### config.mk
export PLATFORM = asap7
export DESIGN_NAME = seq_divider
export DESIGN_NICKNAME = d
export VERILOG_FILES = /design/src/rtl/seq_divider.sv
export SDC_FILE = /design/constraint.sdc
export NUM_CORES = 1
export LEC_CHECK = 0
export BUFFER_PORTS_ARGS = -buffer_cell BUFx2_ASAP7_75t_R
export CAP_MARGIN = 20
export CORE_MARGIN = 1
export CORE_UTILIZATION = 35
export CORNER = TC
export DETAILED_ROUTE_END_ITERATION = 8
export HOLD_SLACK_MARGIN = 6.0
export PLACE_DENSITY = 0.61
export SKIP_CTS_REPAIR_TIMING = 1
export SYNTH_ARGS = -nofsm -noshare
export SYNTH_HDL_FRONTEND = slang
export SYNTH_SLANG_ARGS = --single-unit
### constraint.sdc
# times in ps, capacitances in fF
create_clock -name clk -period 480 [get_ports clk]
set_clock_uncertainty 5 [all_clocks]
set_input_delay 24 -clock clk [delete_from_list [all_inputs] [get_ports clk]]
set_output_delay 24 -clock clk [all_outputs]
set_load 1 [all_outputs]
### src/rtl/seq_divider.sv
// Multi-cycle unsigned restoring divider, one quotient bit per cycle.
// Start/complete responder for the execution unit divide path.
module seq_divider #(
  parameter int WIDTH = 32
) (
  input  logic             clk,
  input  logic             rst,
  input  logic             start,
  input  logic             hold,
  input  logic [WIDTH-1:0] a,
  input  logic [WIDTH-1:0] b,
  output logic             busy,
  output logic             complete,
  output logic             divide_by_0,
  output logic [WIDTH-1:0] quotient,
  output logic [WIDTH-1:0] remainder
);

  localparam int CW = $clog2(WIDTH) + 1;
  localparam logic [CW-1:0] LAST = CW'(WIDTH - 1);

  localparam logic [1:0] IDLE = 2'd0;
  localparam logic [1:0] BUSY = 2'd1;
  localparam logic [1:0] DONE = 2'd2;

  logic [1:0]       state;
  logic [WIDTH:0]   r;
  logic [WIDTH-1:0] q;
  logic [WIDTH-1:0] d;
  logic [CW-1:0]    cnt;

  logic [WIDTH:0]   t;
  logic             ge;
  logic [WIDTH:0]   r_nxt;
  logic [WIDTH-1:0] q_nxt;

  always_comb begin
    t     = {r[WIDTH-1:0], q[WIDTH-1]};
    ge    = t >= {1'b0, d};
    r_nxt = ge ? t - {1'b0, d} : t;
    q_nxt = {q[WIDTH-2:0], ge};
  end

  assign busy = (state == BUSY);

  always_ff @(posedge clk) begin
    if (rst) begin
      state       <= IDLE;
      r           <= '0;
      q           <= '0;
      d           <= '0;
      cnt         <= '0;
      complete    <= 1'b0;
      divide_by_0 <= 1'b0;
      quotient    <= '0;
      remainder   <= '0;
    end else if (start) begin
      // A new request always wins over whatever is in flight.
      if (b != '0) begin
        state       <= BUSY;
        r           <= '0;
        q           <= a;
        d           <= b;
        cnt         <= '0;
        complete    <= 1'b0;
        divide_by_0 <= 1'b0;
      end else begin
        state       <= DONE;
        complete    <= 1'b1;
        divide_by_0 <= 1'b1;
        quotient    <= '1;
        remainder   <= a;
      end
    end else if (state == BUSY && !hold) begin
      r   <= r_nxt;
      q   <= q_nxt;
      cnt <= cnt + 1'b1;
      if (cnt == LAST) begin
        state       <= DONE;
        quotient    <= q_nxt;
        remainder   <= r_nxt[WIDTH-1:0];
        complete    <= 1'b1;
        divide_by_0 <= 1'b0;
      end
    end
  end

endmodule

==> summary.txt, run 1 <==
status: finished, final reports clean
ANT nets after route: 0
first-pass GRT wire length: 5.66 mm
number of diodes: 0
top cell type by total area after synthesis: DFFHQNx1
overall power: 1.39 mW
hold crit path type: in -> reg
Placed Area: 160 sq um
cell area power density: 7720 nW/um^2
synth cell count leaders: DFFHQNx1, INVx1, OA211x2
Tmin final: 452 ps
slew margin rel.: 21.3%
async set-reset flop share out of synthesis: 0%
YS warnings: 1
area share of the largest cell type after synthesis: 33.1%
hold endpoint: cnt[0]
setup TNS: 0 ps
Pre-antenna DRT Iters: 4
CP arrival: 512 ps
Critical Path End Type: register
Die H: 22.6 microns
wire per inst: 2.46 microns
Placeable Area: 422 sq um
Synth area leaders: DFFHQNx1, OA211x2, XNOR2x2
Mapped Nets: 1204
Die X: 22.6 microns
Syn-to-layout area delta: 20.5%
largest net degree at the start of global routing: 114
CP Launch Type: register
# IOs: 135
grt ovf: 0
cts bufs inserted: 17
register bit total from synthesis: 169
share of layout cells above drive strength 1: 46.4%
Post-Syn Area: 149 sq um
Remaining DRCs: 0
CTS root buf: BUFx4
reg2reg end: r[31]
worst skew pair latency: 89 ps
max_cap viols: 0
Mapped Cells: 1135
top_reg_cell synth: DFFHQNx1
Placer Congestion: 0.585
hold_sp: start
clk buf depth: 2
CTS tree: done
FMAX: 2210 MHz
H-tree levels: 4
via/cell ratio: 7.56
worst hold slack: 7.80 ps
Tcrit/Tclk final: 94.1%
nets: 1479
Crit Path Category: reg -> reg
post-route cell area: 180 sq um
reg2reg setup slack: 28 ps
drt total wl: 3.86 mm
leak pwr: 146 nW
initial core utilization: 35.3%
critical path data required time: 540 ps
unrepaired setup endpoints after global routing: no
FF-to-FF path depth: 11
routed vias: 11900
row cnt: 76
Final Setup Violations: 0
reg-to-reg critical path startpoint: r[16]
Worst-path clk slew: 18 ps
DP HPWL: 2.85 mm
fillers: 2085
clk sinks: 169
Synth cell types: 43
syn avg cell area: 0.131 sq um
die area: 512 sq um
endpoints failing hold: 0
Peak VDD IR: 2820 uV
fin. max-slew vios: 0
top-count cell post-synth: DFFHQNx1
port bufs: 134
number of global-route vias before repair: 9869
sequential fraction of the synthesis area: 33.1%
Worst Tran Pin Value: 252 ps
CP Max Fanout: 25
GRT Total Usage: 8.80%
initial drt markers: 300
Min-Delay Path Depth: 5
[worst max-delay path, stage by stage (launching register included)]
cell and delay (ps):
DFFHQNx1 74, INVx1 28, OA211x2 45, OA21x2 28
OR4x1 37, OA21x2 26, AOI221x1 46, AND3x1 37
BUFx6f 36, NAND2x1 15, OA211x2 38, AOI211x1 15
[state kept, by name, indices dropped and copies added, names as in the netlist]
signal	flops
r	32
d	32
divide_by_0	1
cnt	6
q	32
state	2
remainder	32
quotient	32
[metrics by stage]
| step | std cells | utilization (%) | setup slack, ps |
|---|---|---|---|
| 2_1_floorplan | 1135 | - | 63.9 |
| 5_1_grt | 1573 | 42.5 | 14.0 |
| 4_1_cts | 1402 | 39.6 | 31.9 |
| 3_5_place_dp | 1372 | 37.9 | 39.2 |
| 3_3_place_gp | 1372 | 37.9 | 44.8 |
| 6_report | 1573 | 42.5 | 28.3 |
[metal layers]
metal | GRT usage (%) | share of wire, % | vias up | wire length [microns]
M1 | - | - | 4596 | -
M2 | 22.0 | 43 | 6539 | 1670
M3 | 16.5 | 46 | 670 | 1780
M4 | 2.73 | 8.2 | 91 | 317
M5 | 1.84 | 2.4 | 0 | 93
M6 | 0 | 0 | 0 | 0
M7 | 0 | 0 | - | 0
[cell type report]
| class | count | area, sq um | share of cell area (%) |
|---|---|---|---|
| clock buffers | 23 | 5.76 | 3.21 |
| inverters | 155 | 6.81 | 3.79 |
| repair buffers | 333 | 25.2 | 14.0 |
| well taps | 152 | 4.43 | 2.47 |
| multi-input cells | 734 | 86.9 | 48.4 |
| clock inverters | 7 | 1.11 | 0.617 |
| flip-flops and latches | 169 | 49.3 | 27.5 |
[cell families (layout without fill, tap and decap cells)]
| logic type | after synthesis | in the layout | share of synthesized area, % |
|---|---|---|---|
| simple gates | 254 | 254 | 15.6 |
| fa+ha+maj | 9 | 9 | 0.841 |
| buf+inv | 232 | 518 | 8.58 |
| compound gates | 407 | 407 | 35.0 |
| flops | 169 | 169 | 33.1 |
| xor+xnor | 64 | 64 | 6.92 |
[cell usage in the layout (no fill, tap or decap), drive strengths merged]
cell / Yosys / routed
OR3: 15 / 15
AOI22: 16 / 16
OR2: 10 / 10
AO31: 3 / 3
AO221: 41 / 41
DFFHQN: 169 / 169
CKINVDC: 0 / 2
MAJ: 8 / 8
AO211: 2 / 2
OA22: 5 / 5
AOI211: 39 / 39
AO21: 69 / 69
INV: 155 / 160
FA: 1 / 1
OAI21: 9 / 9
AO222: 1 / 1
OA21: 52 / 52
AND5: 1 / 1
AND4: 12 / 12
AO32: 7 / 7
OR4: 15 / 15
AOI21: 28 / 28
NAND2: 80 / 80
AND3: 49 / 49
NOR2: 10 / 10
XOR2: 18 / 18
NAND3: 4 / 4
OAI22: 5 / 5
OA211: 93 / 93
XNOR2: 46 / 46
AND2: 56 / 56
OR5: 2 / 2
AO22: 10 / 10
OA31: 1 / 1
BUF: 77 / 356
AOI221: 26 / 26
[power by group]
group	internal, mW	switching [mW]
clock	0.266	0.174
combinational	0.233	0.226
sequential	0.456	0.0308
total	0.955	0.430
[worst max path at each step]
stage          startpoint            end  slack, ps  cells past startpoint
3_3_place_gp         d[0]  remainder[28]         45                     12
3_5_place_dp         d[0]  remainder[28]         39                     12
4_1_cts              d[0]  remainder[28]         32                     12
2_1_floorplan       r[25]   remainder[1]         64                     11
5_1_grt              r[5]          r[31]         14                     11
6_report            r[16]          r[31]         28                     11
Power figures use the tool's default switching activity.
==> run 2, diff against run 1 <==
Clock period 480 ps to 530 ps, I/O delays scaled along.
==> summary.txt, run 2 (synthesis gave the netlist of run 1 again) <==
fillers: 2071 (-0.67%)
nets: 1458 (-1.4%)
Critical Path End Type: register
clk sinks: 169 (unchanged)
CTS root buf: BUFx4
crit-path cells: INVx1 -> OA211x2 -> OA21x2 -> OR4x1 -> OA21x2 -> AOI221x1 -> NAND2x2 -> AND2x4 -> AO222x2 -> OA211x2
drt total wl: 3.78 mm (-2.2%)
post-route cell area: 178 sq um (-0.76%)
reg2reg setup slack: 62 ps (+33 ps)
Max stage delay on crit path: 74 ps (about the same)
first-pass GRT wire length: 5.53 mm (-2.4%)
DP HPWL: 2.76 mm (-2.9%)
hold crit path type: in -> reg
worst skew pair latency: 87 ps (about the same)
Die H: 22.6 microns (unchanged)
Worst Tran Pin Value: 205 ps (-47.2 ps)
critical path's top delay family: compound AO/OA/AOI/OAI gates
clk buf depth: 2 (unchanged)
Crit Path Category: reg -> reg
FMAX: 2140 MHz (-3.5%)
leak pwr: 145 nW (-0.92%)
Tmin final: 468 ps (+16.6 ps)
GRT Total Usage: 8.54% (-0.27 points)
initial core utilization: 35.3% (unchanged)
status: finished, final reports clean
number of diodes: 0 (unchanged)
CP arrival: 542 ps (+30 ps)
Peak VDD IR: 2510 uV (-11%)
reg2reg end: remainder[28]
reg-to-reg critical path startpoint: r[16]
grt ovf: 0 (unchanged)
stages on the worst setup path: 10 (-1)
wire per inst: 2.43 microns (-0.91%)
Crit-path slowest cell: DFFHQNx1
# IOs: 135 (unchanged)
cts bufs inserted: 17 (unchanged)
share of layout cells above drive strength 1: 45.7% (-0.76 points)
Die X: 22.6 microns (unchanged)
WL M3: 1.77 mm (-0.73%)
fin. max-slew vios: 0 (unchanged)
M4 wire len: 306 microns (-3.5%)
port bufs: 134 (unchanged)
worst hold slack: 9.43 ps (+1.63 ps)
slew margin rel.: 36.0% (+15 points)
final non-filler cell total: 1553 (-1.3%)
cell area power density: 7200 nW/um^2 (-6.8%)
endpoints failing hold: 0 (unchanged)
Placed Area: 159 sq um (-0.78%)
most common cell after layout, fill and taps aside: BUFx2
via/cell ratio: 7.57 (+0.11%)
Syn-to-layout area delta: 19.6%
number of global-route vias before repair: 9878 (+0.091%)
count of buffer and inverter cells on the critical path: 1 (-1)
setup TNS: 0 ps (unchanged)
Placeable Area: 422 sq um (unchanged)
initial drt markers: 256 (-15%)
FF-to-FF path depth: 10 (-1)
H-tree levels: 4 (unchanged)
Worst Setup SP: r[16]
Tcrit/Tclk final: 88.4% (-5.8 points)
WL M2: 1.63 mm (-2.2%)
Placer Congestion: 0.578 (-1.2%)
max_cap viols: 0 (unchanged)
Final Setup Violations: 0 (unchanged)
crit path to: remainder[28]
routed vias: 11800 (-1.2%)
Worst-path clk slew: 17 ps (about the same)
Pre-antenna DRT Iters: 4 (unchanged)
die area: 512 sq um (unchanged)
largest net degree at the start of global routing: 114 (unchanged)
Remaining DRCs: 0 (unchanged)
CP Max Fanout: 18 (-28%)
most frequent cells in the layout: BUFx2, DFFHQNx1, INVx1
Placed Cells: 1359 (-0.95%)
row cnt: 76 (unchanged)
ANT nets after route: 0 (unchanged)
CTS tree: done
CP Launch Type: register
critical path data required time: 603 ps (+64 ps)
unrepaired setup endpoints after global routing: no
==> run 2: layout make-up <==
type | count | area [sq um] | area share (%)
sequential | 169 | 49.3 | 27.7
multi-input combinational | 734 | 86.9 | 48.8
timing repair buffer | 312 | 23.3 | 13.1
clock inverter | 5 | 0.729 | 0.409
clock buffer | 26 | 6.62 | 3.72
inverter | 155 | 6.81 | 3.82
tap | 152 | 4.43 | 2.49
==> run 2: worst min-delay path: stages <==
cell      delay [ps]
BUFx2             15
BUFx2             17
NAND2x1           17
OA211x2           27
AOI211x1          10
==> run 2: worst min path at each step <==
stage / slack (ps) / startpoint / to / cells after the start
2_1_floorplan: 36 / a[0] / remainder[0] / 2
3_3_place_gp: 54 / remainder[31] / remainder[31] / 1
3_5_place_dp: 53 / cnt[3] / cnt[3] / 1
4_1_cts: -36 / b[11] / d[11] / 2
5_1_grt: 8 / a[27] / q[27] / 5
6_report: 9 / a[27] / q[27] / 5
==> run 2: per-stage QoR <==
step,setup WS (ps),util (%),power (mW)
after floorplan,114,-,0.778
after global placement,75.3,37.6,0.839
after detailed placement,68.4,37.6,0.840
after CTS,67.1,39.4,1.26
after global routing,53.3,42.2,1.31
final,61.7,42.2,1.28
==> run 2: per-layer routing <==
metal	track usage (%)	vias to the layer above	part of all wire, %
M1	-	4557	-
M2	21.4	6513	43
M3	16.1	604	47
M4	2.68	84	8.1
M5	1.50	0	1.9
M6	0	0	0
M7	0	-	0
==> run 2: power breakdown <==
part           total (mW)  internal (mW)  switching (mW)
clock network       0.431          0.274           0.157
registers           0.442          0.413          0.0296
logic               0.409          0.207           0.202
total                1.28          0.894           0.388
==> run 3, diff against run 2 <==
Clock period 530 ps to 436 ps, I/O delays scaled along.
==> summary.txt, run 3 (synthesis gave the netlist of run 1 again) <==
Tcrit/Tclk final: 98.4% (+10 points)
status: finished, final reports clean
cts bufs inserted: 17 (unchanged)
largest net degree at the start of global routing: 73 (-36%)
Pre-antenna DRT Iters: 4 (unchanged)
grt ovf: 0 (unchanged)
Die H: 22.6 microns (unchanged)
fin. max-slew vios: 0 (unchanged)
most frequent cells in the layout: BUFx2, DFFHQNx1, INVx1
initial core utilization: 35.3% (unchanged)
slew margin rel.: 27.2% (-8.8 points)
unrepaired setup endpoints after global routing: no
critical path data required time: 496 ps (-107 ps)
Placer Congestion: 0.576 (-0.40%)
cell area power density: 8170 nW/um^2 (+14%)
initial drt markers: 298 (+16%)
GRT Total Usage: 8.63% (+0.091 points)
DP HPWL: 2.88 mm (+4.2%)
Syn-to-layout area delta: 21.9%
routed vias: 11900 (+1.1%)
Worst-path clk slew: 18 ps (about the same)
FMAX: 2330 MHz (+9.2%)
leak pwr: 150 nW (+3.4%)
worst skew pair latency: 87 ps (about the same)
CP Launch Type: register
Placeable Area: 422 sq um (unchanged)
number of global-route vias before repair: 9948 (+0.71%)
H-tree levels: 4 (unchanged)
drt total wl: 3.81 mm (+0.74%)
number of diodes: 0 (unchanged)
nets: 1509 (+3.5%)
Crit Path Category: reg -> reg
CTS tree: done
CP Max Fanout: 7 (-11)
Worst Tran Pin Value: 233 ps (+28.2 ps)
Die X: 22.6 microns (unchanged)
Peak VDD IR: 3020 uV (+20%)
Critical Path End Type: register
# IOs: 135 (unchanged)
hold crit path type: in -> reg
CTS root buf: BUFx4
first-pass GRT wire length: 5.55 mm (+0.36%)
die area: 512 sq um (unchanged)
port bufs: 134 (unchanged)
row cnt: 76 (unchanged)
share of layout cells above drive strength 1: 47.9% (+2.3 points)
endpoints failing hold: 0 (unchanged)
Remaining DRCs: 0 (unchanged)
ANT nets after route: 0 (unchanged)
Final Setup Violations: 0 (unchanged)
CP arrival: 489 ps (-52 ps)
via/cell ratio: 7.41 (-2.1%)
setup TNS: 0 ps (unchanged)
most common cell after layout, fill and taps aside: BUFx2
worst hold slack: 9.56 ps (+0.131 ps)
clk buf depth: 2 (unchanged)
wire per inst: 2.37 microns (-2.5%)
max_cap viols: 0 (unchanged)
clk sinks: 169 (unchanged)
Tmin final: 429 ps (-39.3 ps)
fillers: 2147 (+3.7%)
run 3: cell count changes in the layout (fill, tap and decap cells not counted), sizes merged:
cell     previous run  this run
INV               159       162
BUF               338       385
CKINVDC             1         2
run 3: power breakdown:
group / total, mW / internal (mW) / switching (mW)
Combinational: 0.521 / 0.269 / 0.252
Clock: 0.429 / 0.236 / 0.193
Sequential: 0.534 / 0.502 / 0.0326
Total: 1.48 / 1.01 / 0.477
run 3: layout make-up:
type | count | area, sq um | share of cell area (%)
Multi-Input combinational cell | 734 | 87.0 | 47.9
Sequential cell | 169 | 49.3 | 27.1
Timing Repair Buffer | 363 | 28.1 | 15.5
Inverter | 155 | 6.81 | 3.75
Clock buffer | 22 | 4.68 | 2.58
Tap cell | 152 | 4.43 | 2.44
Clock inverter | 9 | 1.33 | 0.730
run 3: final timing paths:
check,slack [ps],cells after the start,end,start
setup reg to reg,7,10,remainder[0],r[14]
hold reg to reg,55,1,cnt[3],cnt[3]
setup / recovery,7,10,remainder[0],r[14]
hold / removal,10,6,remainder[13],a[13]
run 3: routing by layer:
metal  wire length (microns)  share of wire [%]  global-route usage, %
M7                         4               0.11                 0.0991
M6                         0                  0                      0
M5                        80                2.1                   1.77
M4                       291                7.6                   2.49
M3                      1760                 46                   16.2
M2                      1670                 44                   21.7
run 3: stage by stage:
step | cell area [sq um] | instances | total power [mW] | utilization, % | worst slack (ps)
floorplan | 149 | 1135 | 0.946 | - | 19.9
global placement | 163 | 1399 | 1.03 | 38.5 | 10.1
detailed placement | 163 | 1399 | 1.04 | 38.5 | 10.7
CTS | 169 | 1430 | 1.45 | 40.0 | 3.40
global route | 182 | 1604 | 1.53 | 43.0 | 0.140
finish | 182 | 1604 | 1.48 | 43.0 | 7.01
run 3: critical path, cell delays in order (launching register included):
cell and delay [ps]:
DFFHQNx1 69, XNOR2x2 43, AND4x2 44, AND4x1 38
AND4x1 37, OAI22x1 13, AND2x2 32, AND2x2 38
OA21x2 32, OR3x1 35, AOI221x1 18
